$ cat src/rtl/fifo_top.sv
// Single-clock FIFO with wrap-bit pointers, registered occupancy/threshold flags
// and sticky overflow/underflow error flags.
module fifo_top #(
    parameter int DATA_WIDTH      = 8,
    parameter int ADDR_WIDTH      = 4,
    parameter int DEPTH           = 1 << ADDR_WIDTH,
    parameter int ALMOST_FULL_TH  = DEPTH - 2,
    parameter int ALMOST_EMPTY_TH = 2
) (
    input  logic                  i_clk,
    input  logic                  i_rst,
    input  logic                  i_wr_en,
    input  logic [DATA_WIDTH-1:0] i_wdata,
    input  logic                  i_rd_en,
    output logic [DATA_WIDTH-1:0] o_rdata,
    output logic                  o_full,
    output logic                  o_empty,
    output logic                  o_almost_full,
    output logic                  o_almost_empty,
    output logic [ADDR_WIDTH:0]   o_count,
    output logic                  o_overflow,
    output logic                  o_underflow
);

    typedef logic [ADDR_WIDTH:0] ptr_t;

    localparam ptr_t FULL_CNT = ptr_t'(DEPTH);
    localparam ptr_t AF_TH    = ptr_t'(ALMOST_FULL_TH);
    localparam ptr_t AE_TH    = ptr_t'(ALMOST_EMPTY_TH);

    logic [DATA_WIDTH-1:0] mem [DEPTH];

    ptr_t wr_ptr, rd_ptr;
    ptr_t wr_ptr_nxt, rd_ptr_nxt, count_nxt;
    logic rd_acc, wr_acc;

    // A read frees a slot in the same cycle, so a full FIFO still takes a write alongside it.
    always_comb begin
        rd_acc     = i_rd_en && !o_empty;
        wr_acc     = i_wr_en && (!o_full || rd_acc);
        wr_ptr_nxt = wr_ptr + ptr_t'(wr_acc);
        rd_ptr_nxt = rd_ptr + ptr_t'(rd_acc);
        count_nxt  = wr_ptr_nxt - rd_ptr_nxt;
    end

    // Flags are derived from the post-edge pointers so they are registered, not combinational.
    always_ff @(posedge i_clk) begin
        if (i_rst) begin
            wr_ptr         <= '0;
            rd_ptr         <= '0;
            o_count        <= '0;
            o_empty        <= 1'b1;
            o_full         <= 1'b0;
            o_almost_empty <= 1'b1;
            o_almost_full  <= 1'b0;
            o_rdata        <= '0;
            o_overflow     <= 1'b0;
            o_underflow    <= 1'b0;
        end else begin
            wr_ptr         <= wr_ptr_nxt;
            rd_ptr         <= rd_ptr_nxt;
            o_count        <= count_nxt;
            o_empty        <= (count_nxt == '0);
            o_full         <= (count_nxt == FULL_CNT);
            o_almost_empty <= (count_nxt <= AE_TH);
            o_almost_full  <= (count_nxt >= AF_TH);
            if (rd_acc) begin
                o_rdata <= mem[rd_ptr[ADDR_WIDTH-1:0]];
            end
            if (i_wr_en && !wr_acc) begin
                o_overflow <= 1'b1;
            end
            if (i_rd_en && !rd_acc) begin
                o_underflow <= 1'b1;
            end
        end
    end

    // Storage is left unreset; only pointers decide what is valid.
    always_ff @(posedge i_clk) begin
        if (wr_acc && !i_rst) begin
            mem[wr_ptr[ADDR_WIDTH-1:0]] <= i_wdata;
        end
    end

endmodule

$ cat config.mk
export PLATFORM = ihp-sg13g2
export DESIGN_NAME = fifo_top
export DESIGN_NICKNAME = d
export VERILOG_FILES = /design/src/rtl/fifo_top.sv
export SDC_FILE = /design/constraint.sdc
export NUM_CORES = 1
export LEC_CHECK = 0
export BUFFER_PORTS_ARGS = -buffer_cell sg13g2_buf_2
export CAP_MARGIN = 20
export CORE_MARGIN = 22
export CORE_UTILIZATION = 34
export DETAILED_ROUTE_END_ITERATION = 7
export HOLD_SLACK_MARGIN = 0.15
export SYNTH_ARGS = -nofsm -noshare
export SYNTH_HDL_FRONTEND = slang
export SYNTH_SLANG_ARGS = --single-unit
export TNS_END_PERCENT = 20
$ cat constraint.sdc
create_clock -name i_clk -period 2.42 [get_ports i_clk]
set_input_delay 0.242 -clock i_clk [delete_from_list [all_inputs] [get_ports i_clk]]
set_output_delay 0.242 -clock i_clk [all_outputs]
set_load 0.02 [all_outputs]
$ cat ihp-sg13g2_excerpts/config.mk
# Excerpt of ihp-sg13g2/config.mk
# A value set with ?= is a default, which the design's own settings replace.
export DONT_USE_CELLS += \
sg13g2_lgcp_1 \
sg13g2_sighold \
sg13g2_slgcp_1 \
sg13g2_dfrbp_2
export IO_PLACER_V ?= Metal2
export IO_PLACER_H ?= Metal3
export CORE_MARGIN ?= 17.5
export PLACE_DENSITY ?= 0.65
export MIN_ROUTING_LAYER    ?= Metal2
export MAX_ROUTING_LAYER    ?= Metal5
$ cat ihp-sg13g2_excerpts/tech.lef
# Excerpt of ihp-sg13g2/lef/sg13g2_tech.lef
LAYER Metal1
  TYPE ROUTING ;
  DIRECTION HORIZONTAL ;
  PITCH 0.42 ;
  WIDTH 0.16 ;
END Metal1
LAYER Metal2
  TYPE ROUTING ;
  DIRECTION VERTICAL ;
  PITCH 0.48 ;
  WIDTH 0.20 ;
END Metal2
LAYER Metal3
  TYPE ROUTING ;
  DIRECTION HORIZONTAL ;
  PITCH 0.42 ;
  WIDTH 0.20 ;
END Metal3
LAYER Metal4
  TYPE ROUTING ;
  DIRECTION VERTICAL ;
  PITCH 0.48 ;
  WIDTH 0.20 ;
END Metal4
LAYER Metal5
  TYPE ROUTING ;
  DIRECTION HORIZONTAL ;
  PITCH 0.42 ;
  WIDTH 0.20 ;
END Metal5
# Excerpt of ihp-sg13g2/lef/sg13g2_stdcell.lef
SITE CoreSite
  CLASS CORE ;
  SIZE 0.48 BY 3.78 ;
END CoreSite
$ cat ihp-sg13g2_excerpts/setRC.tcl
# Excerpt of ihp-sg13g2/setRC.tcl
# Resistance in kohm and capacitance in pF, per um of wire. Final timing uses extracted values instead.
set_layer_rc -layer Metal2 -resistance 2.53519E-03 -capacitance 1.69121E-04
set_layer_rc -layer Metal3 -resistance 1.54329E-03 -capacitance 1.82832E-04
set_layer_rc -layer Metal4 -resistance 6.31424E-04 -capacitance 1.66454E-04
set_layer_rc -layer Metal5 -resistance 6.84051E-04 -capacitance 8.57431E-05
set_wire_rc -signal -resistance 2.07259E-03 -capacitance 1.73072E-04
set_wire_rc -clock -resistance 2.48603E-03 -capacitance 1.44812E-04
$ cat ihp-sg13g2_excerpts/cells.lib
/* An excerpt, not the whole library; the values are those that the flow read. Cells: for some kinds
   of gate, the type with the most instances after synthesis of the first run. It also covers part
   of the worst setup path after layout of the first run. Delay tables are given for some arcs of
   that path, cut to the rows and columns near its slews and loads. Of an arc's conditions, only
   those that set its delay on the path are kept. Everything else is left out. */
/* ihp-sg13g2/lib/sg13g2_stdcell_typ_1p20V_25C.lib */
library (sg13g2_stdcell_typ_1p20V_25C) {
  delay_model : table_lookup;
  capacitive_load_unit (1,pf);
  leakage_power_unit : "1pW";
  time_unit : "1ns";
  voltage_unit : "1V";
  nom_temperature : 25;
  nom_voltage : 1.2;
  operating_conditions (sg13g2_stdcell_typ_1p20V_25C) {
    process : 1;
    temperature : 25;
    voltage : 1.2;
  }
  lu_table_template (TIMING_DELAY_7x7ds1) {
    variable_1 : input_net_transition;
    variable_2 : total_output_net_capacitance;
  }
  cell (sg13g2_a22oi_1) {
    area : 10.8486;
    pin (Y) {
      direction : "output";
      function : "!((A1*A2)+(B1*B2))";
      timing () {
        related_pin : "B1";
        timing_sense : negative_unate;
        timing_type : combinational;
        when : "(A1 * !A2)";
        cell_rise (TIMING_DELAY_7x7ds1) {
          index_1 ("0.0966, 0.174");
          index_2 ("0.001, 0.0234");
          values ( \
            "0.0875936, 0.225227", \
            "0.108453, 0.259634" \
          );
        }
      }
    }
    pin (A1) {
      direction : "input";
      capacitance : 0.00310361;
      rise_capacitance : 0.00308057;
      fall_capacitance : 0.00312665;
    }
    pin (A2) {
      direction : "input";
      capacitance : 0.00309569;
      rise_capacitance : 0.00314706;
      fall_capacitance : 0.00304433;
    }
    pin (B1) {
      direction : "input";
      capacitance : 0.00303787;
      rise_capacitance : 0.00317505;
      fall_capacitance : 0.0029007;
    }
    pin (B2) {
      direction : "input";
      capacitance : 0.00301539;
      rise_capacitance : 0.00307879;
      fall_capacitance : 0.002952;
    }
  }
  cell (sg13g2_buf_1) {
    area : 7.2576;
    cell_leakage_power : 110.317;
    pin (X) {
      direction : "output";
      function : "A";
    }
    pin (A) {
      direction : "input";
      capacitance : 0.00226339;
      rise_capacitance : 0.00229273;
      fall_capacitance : 0.00223405;
    }
  }
  cell (sg13g2_dfrbpq_1) {
    area : 48.9888;
    cell_leakage_power : 510.516;
    pin (Q) {
      direction : "output";
      function : "IQ";
    }
    pin (CLK) {
      direction : "input";
      capacitance : 0.00276968;
      rise_capacitance : 0.00296935;
      fall_capacitance : 0.00253673;
    }
    pin (D) {
      direction : "input";
      capacitance : 0.00141962;
      rise_capacitance : 0.00140953;
      fall_capacitance : 0.00142972;
    }
    pin (RESET_B) {
      direction : "input";
      capacitance : 0.00508666;
      rise_capacitance : 0.00509659;
      fall_capacitance : 0.00507838;
    }
    ff (IQ,IQN) {
      clear : "RESET_B'";
      clocked_on : "CLK";
      next_state : "D";
    }
  }
  cell (sg13g2_dlygate4sd3_1) {
    area : 16.3296;
    pin (X) {
      direction : "output";
      function : "A";
      timing () {
        related_pin : "A";
        timing_sense : positive_unate;
        timing_type : combinational;
        cell_rise (TIMING_DELAY_7x7ds1) {
          index_1 ("0.0186, 0.0966");
          index_2 ("0.001, 0.0234");
          values ( \
            "0.345051, 0.422955", \
            "0.385669, 0.463611" \
          );
        }
      }
    }
    pin (A) {
      direction : "input";
      capacitance : 0.00150175;
      rise_capacitance : 0.00148316;
      fall_capacitance : 0.00152035;
    }
  }
  cell (sg13g2_mux2_1) {
    area : 18.144;
    cell_leakage_power : 246.339;
    pin (X) {
      direction : "output";
      function : "(!S*A0)+(S*A1)";
    }
    pin (A0) {
      direction : "input";
      capacitance : 0.00278055;
      rise_capacitance : 0.00282301;
      fall_capacitance : 0.00273808;
    }
    pin (A1) {
      direction : "input";
      capacitance : 0.00288461;
      rise_capacitance : 0.0029269;
      fall_capacitance : 0.00284232;
    }
    pin (S) {
      direction : "input";
      capacitance : 0.00505031;
      rise_capacitance : 0.00509659;
      fall_capacitance : 0.00500403;
    }
  }
  cell (sg13g2_nand3_1) {
    area : 9.072;
    pin (Y) {
      direction : "output";
      function : "!(A*B*C)";
      timing () {
        related_pin : "C";
        timing_sense : negative_unate;
        timing_type : combinational;
        cell_fall (TIMING_DELAY_7x7ds1) {
          index_1 ("0.174, 0.3294");
          index_2 ("0.0234, 0.039");
          values ( \
            "0.250183, 0.344842", \
            "0.295429, 0.395541" \
          );
        }
      }
    }
    pin (A) {
      direction : "input";
      capacitance : 0.00287977;
      rise_capacitance : 0.00291574;
      fall_capacitance : 0.0028438;
    }
    pin (B) {
      direction : "input";
      capacitance : 0.00300949;
      rise_capacitance : 0.00311491;
      fall_capacitance : 0.00290407;
    }
    pin (C) {
      direction : "input";
      capacitance : 0.00297917;
      rise_capacitance : 0.00310025;
      fall_capacitance : 0.00285809;
    }
  }
  cell (sg13g2_nor2b_2) {
    area : 12.7008;
    pin (Y) {
      direction : "output";
      function : "!(A+!B_N)";
      timing () {
        related_pin : "B_N";
        timing_sense : positive_unate;
        timing_type : combinational;
        cell_rise (TIMING_DELAY_7x7ds1) {
          index_1 ("0.0186, 0.0966, 0.174");
          index_2 ("0.001, 0.0468, 0.078");
          values ( \
            "0.0785573, 0.213982, 0.30378", \
            "0.116584, 0.252127, 0.34221", \
            "0.14183, 0.278166, 0.368214" \
          );
        }
      }
    }
    pin (A) {
      direction : "input";
      capacitance : 0.00567165;
      rise_capacitance : 0.00582798;
      fall_capacitance : 0.00551533;
    }
    pin (B_N) {
      direction : "input";
      capacitance : 0.00268047;
      rise_capacitance : 0.00272502;
      fall_capacitance : 0.00263592;
    }
  }
  cell (sg13g2_xnor2_1) {
    area : 14.5152;
    pin (Y) {
      direction : "output";
      function : "!(A^B)";
      timing () {
        related_pin : "A";
        timing_sense : non_unate;
        timing_type : combinational;
        cell_rise (TIMING_DELAY_7x7ds1) {
          index_1 ("0.0966, 0.174, 0.3294");
          index_2 ("0.001, 0.0234, 0.039");
          values ( \
            "0.0819378, 0.218583, 0.308879", \
            "0.0990472, 0.246367, 0.337443", \
            "0.12188, 0.295512, 0.392438" \
          );
        }
      }
    }
    pin (A) {
      direction : "input";
      capacitance : 0.00562179;
      rise_capacitance : 0.00565498;
      fall_capacitance : 0.0055886;
    }
    pin (B) {
      direction : "input";
      capacitance : 0.00508831;
      rise_capacitance : 0.00510961;
      fall_capacitance : 0.00506701;
    }
  }
}
-- Yosys cells after proc, flatten, opt, wreduce, memory -nomap -nowiden
Memory sizes are Yosys's and may differ from the RTL's. A register that Yosys moved wholly into a read port is not among the register bits.
Index checks and enable logic that the tools add are counted.
- register bits: 21
- bits in latches: 0
- memory bits (writable): 128
- bits in read-only memories: 0
- output and inout port bits: 19
- memories: 1
- memory list (memory ; depth ; bits a word ; rd ports ; clocked after Yosys merged registers in ; wr ports ; RTL line ; RTL):
    mem ; 16 ; 8 ; 1 ; 1 ; 1 ; 31 ; logic [DATA_WIDTH-1:0] mem [DEPTH];
- $add $sub $neg: 3
- multiply operators: 0
- div/mod/pow operators: 0
- magnitude comparators: 2
- eq/ne operators: 1
- shift operators: 0
- multiplexer cells: 2
- bitwise gates (word level): 0
- reduce and logical (&&, ||, !) cells: 12
- operators with widths (kind ; number):
    $add 5x1->5 ; 2
    $eq 5x5->1 const B ; 1
    $ge 5x4->1 const B ; 1
    $le 5x2->1 const B ; 1
    $logic_and 1x1->1 ; 5
    $logic_not 1->1 ; 5
    $logic_not 5->1 ; 1
    $sub 5x5->5 ; 1
    $mux 1 ; 2
    $logic_or 1x1->1 ; 1

-- Logic depth before layout (Yosys ltp)
Gate-level depths: netlist of the first run.
- depth in word-level cells: 7
- mapped depth: 10

-- Worst setup path before layout of the first run
OpenSTA, ideal clock, no wires.
- path kind: register to register
- start: register o_empty
- end: register o_full
- library setup time: 141 ps
- arrival: 1402 ps
- setup slack: 877 ps
- cell stages (with the launch flop): 11
- path buffers: 2
- cell sequence: dfrbpq_1 -> nand2b_1 -> buf_2 -> a21oi_1 -> xor2_1 -> a21oi_1 -> or2_1 -> buf_2 -> a22oi_1 -> xnor2_1 -> nor4_1
- cells in the longest elaborated chain, start to end: 7
- elaborated cells on any way between the ends: 8
- ends and longest elaborated chain (element ; RTL line ; RTL):
    start, declared ; 17 ; output logic o_empty,
    start signal, assigned ; 63 ; o_empty <= (count_nxt == '0);
    $logic_not 1->1 * ; 39 ; rd_acc = i_rd_en && !o_empty;
    $logic_and 1x1->1 * ; 39 ;
    $logic_or 1x1->1 ; 40 ; wr_acc = i_wr_en && (!o_full || rd_acc);
    $logic_and 1x1->1 ; 40 ;
    $add 5x1->5 ; 41 ; wr_ptr_nxt = wr_ptr + ptr_t'(wr_acc);
    $sub 5x5->5 * ; 43 ; count_nxt = wr_ptr_nxt - rd_ptr_nxt;
    $eq 5x5->1 * ; 64 ; o_full <= (count_nxt == FULL_CNT);
    end signal, assigned ; 64 ;
    end, declared ; 16 ; output logic o_full,
Mark *: on every way between the ends. The rest lies on a longest branch, timed or not.
A chain may end at the register's enable or synchronous reset.

-- Worst setup path in the final report of the first run
- start: input i_rd_en
- end: register o_almost_empty
- cells in the longest elaborated chain, start to end: 6
- elaborated cells on any way between the ends: 7
- ends and longest elaborated chain (element ; RTL line ; RTL):
    start, declared ; 14 ; input logic i_rd_en,
    $logic_and 1x1->1 * ; 39 ;
    $logic_or 1x1->1 ; 40 ;
    $logic_and 1x1->1 ; 40 ;
    $add 5x1->5 ; 41 ;
    $sub 5x5->5 * ; 43 ;
    $le 5x2->1 * ; 65 ; o_almost_empty <= (count_nxt <= AE_TH);
    end signal, assigned ; 65 ;
    end, declared ; 19 ; output logic o_almost_empty,
Marks and branches as above.

-- Use of the excerpt's cells after synthesis of the first run
- instances and area (cell ; number ; area (um^2)):
    dfrbpq_1 ; 157 ; 7691.2
    mux2_1 ; 131 ; 2376.9
    buf_1 ; 49 ; 355.6
    xnor2_1 ; 18 ; 261.3
    nand3_1 ; 6 ; 54.4
    a22oi_1 ; 2 ; 21.7
    nor2b_2 ; 1 ; 12.7
    other types (24) ; 201 ; 2991.9
    all cells ; 565 ; 13765.8

-- Worst setup path after layout of the first run, arc by arc
Extracted parasitics: loads include the wires, and delays are computed at the effective capacitance, not at the whole load.
- path kind: input to register
- input arrival: 0.2420 ns
- arcs (cell ; pins ; transitions ; wire delay to the input (ns) ; slew at the input (ns) ; fanout ; load capacitance (pF) ; cell delay (ns) ; arrival at the output (ns)):
    dlygate4sd3_1 ; A->X ; rise->rise ; 0.0000 ; 0.0001 ; 1 ; 0.0035 ; 0.3440 ; 0.5860
    buf_2 ; A->X ; rise->rise ; 0.0000 ; 0.0362 ; 3 ; 0.0116 ; 0.0808 ; 0.6668
    nor2b_2 ; B_N->Y ; rise->rise ; 0.0002 ; 0.0349 ; 8 ; 0.0384 ; 0.1967 ; 0.8637
    nand3_1 ; C->Y ; rise->fall ; 0.0009 ; 0.1746 ; 7 ; 0.0328 ; 0.3070 ; 1.1715
    xor2_1 ; B->X ; fall->rise ; 0.0005 ; 0.2946 ; 7 ; 0.0325 ; 0.3355 ; 1.5075
    a21o_1 ; A2->X ; rise->rise ; 0.0004 ; 0.3011 ; 1 ; 0.0052 ; 0.1858 ; 1.6938
    a221oi_1 ; B1->Y ; rise->fall ; 0.0000 ; 0.0424 ; 1 ; 0.0035 ; 0.0662 ; 1.7600
    a22oi_1 ; B1->Y ; fall->rise ; 0.0000 ; 0.1039 ; 1 ; 0.0066 ; 0.1244 ; 1.8844
    xnor2_1 ; A->Y ; rise->rise ; 0.0001 ; 0.1024 ; 5 ; 0.0234 ; 0.2203 ; 2.1048
    a21o_1 ; A1->X ; rise->rise ; 0.0004 ; 0.2168 ; 1 ; 0.0027 ; 0.1577 ; 2.2629
- arrival: 2.2629 ns
- data required time: 2.6708 ns
- setup slack: 0.4078 ns

==> results of run 1 <==
## cells in the final DEF, fill, tap and decap left out, drive strengths merged, types with 3 or more instances in the layout
cell / count
nor2b: 5
or2: 5
a21o: 5
inv: 8
mux2: 131
buf: 133
dlygate4sd3: 10
nor2: 34
a221oi: 3
nand4: 3
nand3: 6
dfrbpq: 157
xnor2: 18
and2: 3
nor4: 4
xor2: 7
o21ai: 8
nand2b: 4
nor3: 5
a21oi: 21
mux4: 40
nand2: 35
tiehi: 157
## per-stage QoR
step                      cells  hold slack [ns]  area, µm²
final                       808            0.206      16800
after CTS                   808            0.191      16800
after detailed placement    746            0.289      15100
after floorplan             721            0.299      14900
after global placement      746            0.279      15100
after global routing        808            0.204      16800
## metal layers
metal	vias up	GRT usage [%]	wire (µm)
Metal1	2506	-	-
Metal2	2116	12.9	12600
Metal3	65	8.63	10400
Metal4	2	0	315
Metal5	-	0	14
## layout make-up
class / count / share of cell area, %
tie cells: 157 / 6.80
clock buffers: 49 / 8.97
multi-input cells: 343 / 33.1
flip-flops and latches: 157 / 45.9
clock inverters: 3 / 0.0974
inverters: 5 / 0.162
repair buffers: 94 / 4.96
## worst paths after layout
| kind | startpoint | to | slack [ns] |
|---|---|---|---|
| max | i_rd_en | o_almost_empty | 0.41 |
| min | i_rst | o_overflow | 0.21 |
| max reg2reg | o_empty | o_almost_empty | 0.55 |
| min reg2reg | o_overflow | o_overflow | 0.29 |
## cell families after synthesis
group | after synthesis | share of synthesized area (%)
buffers and inverters | 64 | 3.73
muxes | 171 | 28.3
xor gates and xnor gates | 25 | 2.64
and+or+nand+nor | 108 | 6.45
AOI/OAI and AO/OA | 39 | 2.93
DFF | 157 | 55.9
other | 1 | 0.0527
## power by group through the flow
stage               clock network [µW]  registers (µW)  logic [µW]
finish                            2850            3990         725
global route                      2990            4010         801
CTS                               2860            3990         733
detailed placement                   0            4020         715
global placement                     0            4020         709
floorplan                            0            4010         540
## synthesized netlist by cell type, drive strengths merged
library cell / n
nand2: 35
o21ai: 8
nor4: 4
nand3: 6
dfrbpq: 157
mux2: 131
and4: 1
nor2b: 5
inv: 5
mux4: 40
buf: 59
a22oi: 2
nand2b: 4
nor3: 5
xnor2: 18
nor2: 34
a21oi: 21
xor2: 7
tiehi: 1
a21o: 5
and2: 3
or2: 5
nand4: 3
a221oi: 3
and3: 2
or3: 1
## sequential cells by signal, indices dropped and copies added (netlist names)
signal and count:
o_overflow 1, o_almost_full 1, o_almost_empty 1, o_rdata 8, wr_ptr 5, mem 128
o_count 5, rd_ptr 5, o_underflow 1, o_full 1, o_empty 1
## repair_timing
action	4_1_cts	5_1_grt
hold endpoints to repair	23	0
hold buffers	10	0
setup endpoints to repair	0	0
## worst reg2reg max path: stages, from the launching register on
cell      delay (ns)
dfrbpq_1        0.19
nor2b_2         0.16
nand3_1         0.31
xor2_1          0.34
a21o_1          0.19
a221oi_1        0.07
a22oi_1         0.12
xnor2_1         0.22
a21o_1          0.16
==> results.toml, run 1 <==
[status]
status = "complete, but fails checks"
violations = "fanout limit"

[power]
power.density_nw_per_um2 = 451
internal_power_uw = 6250
p_sw_uw = 1310
switching_share_pct = 17.3
pwr-share-seq_pct = 52.8
p_leak_uw = 1.58
peakVddDrop_uv = 6000
comb_power_share_pct = 9.6
clockPowerShare_pct = 37.6
power_uw = 7560

[synth]
synth_area_leaders = "dfrbpq_1 (56%), mux2_1 (17%), mux4_1 (11%), buf_1 (2.6%), xnor2_1 (1.9%)"
yosys_warnings = 1
synth.largest_area_cell = "dfrbpq_1"
ys_ff_latch = 157
synth_top_area_share_pct = 55.9
ys_types = 31
syn_area_um2 = 13800
yosysSeqAreaShare_pct = 55.9
postSynthAreaPerCell_um2 = 24.4
synthCells = 565

[die]
io_pins = 31
core_um2 = 40300
dieArea_um2 = 60100
start_util_pct = 34.2
die_h_um = 245
die_w_um = 245
num_rows = 53
taps = 0

[clock_network]
clock-sinks = 157
cts_setup_buffers = 0
clk_latency_ns = 0.37
cts-resized-gates = 0
numCtsBuffers = 49
cts_tree = "built"
clock_path_buffers = 3
root_buffer = "buf_8"
path_clk_slew_ns = 0.03
htreeDepth = 5

[setup_path]
cp_common_cell = "a21o_1"
ff2ff_path_depth = 8
cpLargestDelayFamily = "XOR/XNOR gates"
crit_buf_inv = 2
cp.arrival_ns = 2.26
cp-end-kind = "register"
worstPathMaxFanout = 8
crit_cells = 10
cp_slowest_cell = "dlygate4sd3_1"
slowest_delay_ns = 0.34
start_kind = "primary input"
crit_type = "primary input to register"
crit_required_ns = 2.67
crit_chain = "dlygate4sd3_1 -> buf_2 -> nor2b_2 -> nand3_1 -> xor2_1 -> a21o_1 -> a221oi_1 -> a22oi_1 -> xnor2_1 -> a21o_1"

[timing]
setup_viol = 0
hold_violations = 0
clock.fmax_ghz = 0.497
setup_ws_ns = 0.408
rsz0062_at_grt = "false"
drv_slew = 0
drv_fanout = 1
skew_ns = 0.00530
fin_crit_sh_pct = 83.1
tns_ns = 0
min_period_ns = 2.01
worst_pin_slew_ns = 0.532
slew_headroom_pct = 78.8

[routing]
viasPerCell = 5.80
drc = 0
initialDrtViolationCount = 196
avgRoutedWirePerCell_um = 28.9
drt_wl_total_mm = 23.3
drtPass1Iterations = 4
vias = 4689
final_antenna_net_count = 0

[flow_run]
drv_cap = 0

[finish]
final_util_pct = 41.6
layout-drive-gt1-share_pct = 10.4
multiInputGateArea_um2 = 5550
regArea_um2 = 7690
final_net_count = 819
syn_to_final_growth_pct = 21.8
fillers = 2357
diodes = 0

[global_routing]
antenna_found_initial = 0
grt_max_degree = 17
grt_pass1_wl_mm = 36.0
grt_pass1_vias = 5111
track_usage_pct = 5.27
gr-total-overflow = 0

[hold_path]
hold_class = "primary input to register"
whs_path_depth = 3

[placed_design]
routabilityCongestion = 0.489
post-place-ws_ns = 0.423
place_hpwl_mm = 16.8
io_buffers = 30
(Power assumes the default switching activity.)
==> run 2: changes to the inputs <==
--- a/config.mk
+++ b/config.mk
@@ -5,6 +5,7 @@
 export SDC_FILE = /design/constraint.sdc
 export NUM_CORES = 1
 export LEC_CHECK = 0
+export ABC_AREA = 1
 export BUFFER_PORTS_ARGS = -buffer_cell sg13g2_buf_2
 export CAP_MARGIN = 20
 export CORE_MARGIN = 22
==> constraint.sdc (replaced) <==
create_clock -name i_clk -period 1.9 [get_ports i_clk]
set_input_delay 0.19 -clock i_clk [delete_from_list [all_inputs] [get_ports i_clk]]
set_output_delay 0.19 -clock i_clk [all_outputs]
set_load 0.02 [all_outputs]
==> run 2 against run 1 <==
Effect of this change: the flow still finishes with violations (fanout limit); count of clock-buffer cells in the layout did not move; worst setup slack got worse by 0.12 ns; global-route usage increased by 0.92 points; critical path depth is 4 higher; power grew 30%; hold slack worse by 0.018 ns; utilization grew 1.3 points; clock power rose by 27%; design area is 0.54% higher; critical endpoint is now o_full; largest power group unchanged.
==> results.toml, run 2 <==
[status]
status = "complete, but fails checks"
violations = "fanout limit"

[power]
clockPowerShare_pct = 36.8
comb_power_share_pct = 10.8
pwr-share-seq_pct = 52.4
internal_power_uw = 7900
power.density_nw_per_um2 = 582
switching_share_pct = 19.4
peakVddDrop_uv = 38200
p_leak_uw = 1.48
p_sw_uw = 1900

[synth]
synth.largest_area_cell = "dfrbpq_1"
postSynthAreaPerCell_um2 = 15.9
synthXorXnorAreaFrac_pct = 1.28
synth_area_leaders = "dfrbpq_1 (57%), o21ai_1 (12%), nand2_1 (9.1%), a21oi_1 (5.1%), buf_1 (3.0%)"
synthMostInstantiatedCell = "o21ai_1"
syn_area_um2 = 13600
synth-compound-area-share_pct = 19.2
synth_commonest_cells = "o21ai_1 (183), nand2_1 (170), dfrbpq_1 (157)"
synth-simple-area-share_pct = 16.4
ys_types = 29
synth_comb_area_leader = "compound AO/OA/AOI/OAI gates"
yosys_warnings = 1
ys_ff_latch = 157
synth_top_area_share_pct = 56.7
muxShareOfSynthArea_pct = 0.401
yosysSeqAreaShare_pct = 56.7
synthCells = 852
synth_ff_type = "dfrbpq_1"

[flow_run]
drv_cap = 0

[setup_path]
r2r-end = "o_full"
reg2reg_from = "o_empty"
slowest_delay_ns = 0.19
crit_required_ns = 2.15
ff2ff_path_depth = 14
cp_common_cell = "nand2_1"
crit_chain = "inv_2 -> nand2_2 -> buf_1 -> o21ai_1 -> nand2_1 -> inv_1 -> nand2_1 -> a21oi_2 -> o21ai_1 -> nand2_1 -> nand2_1 -> nand2_1 -> nand3_1 -> nor2b_1"
cp_slowest_cell = "dfrbpq_1"
cp.arrival_ns = 1.86
worstPathMaxFanout = 7
cp-end-kind = "register"
start_kind = "register"
crit_type = "register to register"
r2r_slack_ns = 0.29

[timing]
fin_hold_ws_ns = 0.189
slew_headroom_pct = 85.2
skew_ns = 0.0122
setup_ws_ns = 0.289
drv_slew = 0
tns_ns = 0
setup_viol = 0
rsz0062_at_grt = "false"
fin_crit_sh_pct = 84.8
clock.fmax_ghz = 0.621
worst_pin_slew_ns = 0.370
drv_fanout = 1
hold_violations = 0
min_period_ns = 1.61

[placed_design]
routabilityCongestion = 0.474
io_buffers = 30
place_hpwl_mm = 20.6
post-place-ws_ns = 0.246

[die]
num_rows = 52
core_um2 = 39200
die_h_um = 244
die_w_um = 244
start_util_pct = 34.6
dieArea_um2 = 59400
taps = 0
io_pins = 31

[finish]
final_net_count = 1141
fillers = 2408
most-common-layout-cells = "o21ai_1 (183), nand2_1 (170), dfrbpq_1 (157), tiehi (157), buf_1 (88)"
final_util_pct = 42.9
final_common_cell = "o21ai_1"
layout-drive-gt1-share_pct = 9.38
syn_to_final_growth_pct = 24.2
largest_reg_flops = 128
diodes = 0

[clock_network]
cts_setup_buffers = 0
clock-sinks = 157
numCtsBuffers = 49
root_buffer = "buf_8"
cts_tree = "built"
clock_path_buffers = 3
clk_latency_ns = 0.38
cts-resized-gates = 0
htreeDepth = 5
path_clk_slew_ns = 0.03

[routing]
initialDrtViolationCount = 297
drt_wl_total_mm = 27.1
avgRoutedWirePerCell_um = 24.0
final_antenna_net_count = 0
viasPerCell = 5.63
wl_metal2_mm = 13.6
vias = 6365
drtPass1Iterations = 4
dr_wl_metal3_mm = 12.7
metal4_length_um = 825
drc = 0

[global_routing]
track_usage_pct = 6.19
antenna_found_initial = 0
grt_max_degree = 17
gr-total-overflow = 0
grt_pass1_wl_mm = 42.1
grt_pass1_vias = 6544

[hold_path]
hold_end = "o_rdata[7]"
whs_path_depth = 4
min_from = "i_rd_en"
hold_class = "primary input to register"
run 2: layer usage:
| metal | share of wire [%] | track usage [%] |
|---|---|---|
| Metal5 | 0 | 0 |
| Metal4 | 3.0 | 0.0743 |
| Metal3 | 47 | 10.5 |
| Metal2 | 50 | 14.6 |
run 2: worst max-delay path by stage:
stage             from    endpoint  slack [ns]
2_1_floorplan  o_empty      o_full        0.45
3_5_place_dp   i_rd_en  mem[10][7]        0.25
3_3_place_gp   i_rd_en  mem[10][3]        0.28
5_1_grt        o_empty  mem[10][3]        0.09
4_1_cts        o_empty  mem[10][7]        0.27
6_report       o_empty      o_full        0.29
run 2: power groups by stage:
stage               sequential, µW  clock, µW  combinational, µW
finish                        5130       3610               1060
global route                  5160       3790               1200
CTS                           5140       3640               1060
detailed placement            5170          0               1040
global placement              5170          0               1020
floorplan                     5160          0                702
run 2: critical path: cells and delay by family, from the launching register on:
family                 cells  cell delay [ns]
buffers and inverters      3             0.25
AOI/OAI and AO/OA          3             0.34
and+or+nand+nor            8             0.71
DFF                        1             0.19
run 2: stage by stage:
step | instances | area, µm² | total power, µW
floorplan | 1008 | 14700 | 5860
global placement | 1070 | 15200 | 6190
detailed placement | 1070 | 15200 | 6210
CTS | 1130 | 16900 | 9840
global route | 1130 | 16900 | 10200
finish | 1130 | 16900 | 9810
run 2: area by class of cell:
type | count | area, µm² | share of cell area [%]
clock inverters | 3 | 16.3 | 0.0969
multi-input cells | 573 | 5060 | 30.0
flip-flops and latches | 157 | 7690 | 45.6
clock buffers | 49 | 1500 | 8.92
repair buffers | 132 | 1110 | 6.57
tie cells | 157 | 1140 | 6.76
inverters | 59 | 337 | 2.00
run 2: repair_timing:
item / in CTS / in global routing
setup endpoints to repair: 0 / 0
hold endpoints to repair: 18 / 0
hold buffers: 8 / 0
run 2: kinds of logic (layout without fill, tap and decap cells):
| kind of cell | after synthesis | in the layout |
|---|---|---|
| other cells | 1 | 157 |
| xor+xnor | 12 | 12 |
| flops | 157 | 157 |
| buf+inv | 121 | 243 |
| compound gates | 280 | 280 |
| mux | 3 | 3 |
| simple gates | 278 | 278 |
==> run 3: changes to the inputs <==
==> constraint.sdc (replaced) <==
create_clock -name i_clk -period 1.4 [get_ports i_clk]
set_input_delay 0.14 -clock i_clk [delete_from_list [all_inputs] [get_ports i_clk]]
set_output_delay 0.14 -clock i_clk [all_outputs]
set_load 0.02 [all_outputs]
==> run 3 against run 2 <==
Effect of this change: power rose by 38%; largest power group unchanged; the flow finishes with violations (fanout limit, setup timing); via count rose by 4.5%; final cell count rose by 8.5%; largest cell class unchanged; utilization rose by 3.9 points.
==> results.toml, run 3 (synthesis results as in run 2) <==
[finish]
final_net_count = 1236
most-common-layout-cells = "o21ai_1 (183), nand2_1 (157), tiehi (157)"
final_util_pct = 46.8
layout-drive-gt1-share_pct = 17.1
final_common_cell = "o21ai_1"
syn_to_final_growth_pct = 35.4
diodes = 0
largest_reg_flops = 128
final-instance-count-excl-fill = 1226

[routing]
final_antenna_net_count = 0
drt_wl_total_mm = 27.8
drc = 0
dr_wl_metal3_mm = 12.4
initialDrtViolationCount = 264
viasPerCell = 5.42
avgRoutedWirePerCell_um = 22.6
vias = 6649
metal4_length_um = 438
wl_metal2_mm = 15.0
drtPass1Iterations = 4

[timing]
setup_viol = 47
worst_pin_slew_ns = 0.279
rsz0062_at_grt = "true"
slew_headroom_pct = 88.9
drv_fanout = 1
clock.fmax_ghz = 0.655
skew_ns = 0.0172
fin_crit_sh_pct = 109
hold_violations = 0
fin_hold_ws_ns = 0.216
min_period_ns = 1.53
setup_ws_ns = -0.126
drv_slew = 0
tns_ns = -1.46

[hold_path]
hold_class = "primary input to register"

[clock_network]
clock-sinks = 157
root_buffer = "buf_8"
clock_path_buffers = 3
htreeDepth = 5
clk_latency_ns = 0.38
path_clk_slew_ns = 0.02
cts_tree = "built"
numCtsBuffers = 49

[die]
die_w_um = 244
num_rows = 52
taps = 0
die_h_um = 244
io_pins = 31
dieArea_um2 = 59400
core_um2 = 39200
start_util_pct = 34.6

[global_routing]
grt_pass1_vias = 6635
gr-total-overflow = 0
track_usage_pct = 6.28
grt_max_degree = 17
grt_pass1_wl_mm = 42.9
antenna_found_initial = 0

[placed_design]
place_hpwl_mm = 20.6
placed_cells = 1134
io_buffers = 30
routabilityCongestion = 0.473

[flow_run]
drv_cap = 0

[power]
peakVddDrop_uv = 15700
p_leak_uw = 1.42
power.density_nw_per_um2 = 739

[setup_path]
crit_type = "register to register"
start_kind = "register"
cp-end-kind = "register"
crit_required_ns = 1.65
cp.arrival_ns = 1.78
worstPathMaxFanout = 4

[status]
status = "complete, but fails checks"
violations = "fanout limit, setup timing"
run 3: final cells by class:
class / instances / area (µm²)
sequential: 157 / 7700
multi-input combinational: 573 / 5150
inverter: 59 / 343
clock buffer: 50 / 1510
fill: 2314 / 20900
tie: 157 / 1140
clock inverter: 3 / 16.3
timing repair buffer: 227 / 2520
run 3: worst max-delay path, cell delays in order, from the launching register on:
cell and delay [ns]:
dfrbpq_2 0.18, inv_2 0.03, nand2_2 0.11, buf_8 0.11, nand2_2 0.04, nand4_1 0.10
buf_4 0.12, inv_4 0.03, nand2_2 0.07, nand2_2 0.05, xnor2_1 0.15, nor2b_2 0.16
nor2_2 0.06, nor3_2 0.08, nor2b_1 0.10
run 3: where the power goes:
| group | switching, µW | internal [µW] |
|---|---|---|
| Sequential | 167 | 6780 |
| Clock | 1520 | 3400 |
| Combinational | 979 | 725 |
run 3: path summary, 6_finish.rpt:
path,startpoint,end,slack [ns],depth (start not counted)
setup reg to reg,o_empty,o_full,-0.13,14
hold / removal,i_wdata[4],mem[12][4],0.22,4
setup / recovery,o_empty,o_full,-0.13,14
hold reg to reg,mem[9][0],mem[9][0],0.28,2
run 3: per-layer routing:
metal | up-vias | track usage [%] | share of wire (%)
Metal1 | 3549 | - | -
Metal2 | 2978 | 15.1 | 54
Metal4 | 2 | 0 | 1.6
Metal5 | - | 0 | 0.018
Metal3 | 120 | 10.5 | 44
run 3: timing repair:
item	4_1_cts	5_1_grt
pin swaps	9	8
hold buffers	12	0
gates resized for setup	21	59
setup endpoints to repair	44	134
setup buffers	17	10
endpoints found under the hold margin	36	0
run 3: per-stage QoR:
step	power (µW)	area, µm²	worst slack (ns)
floorplan	7960	14700	-0.0295
global placement	8520	16000	-0.0656
detailed placement	8550	16000	-0.0904
CTS	13600	18000	-0.110
global route	14100	18400	-0.244
finish	13600	18400	-0.126
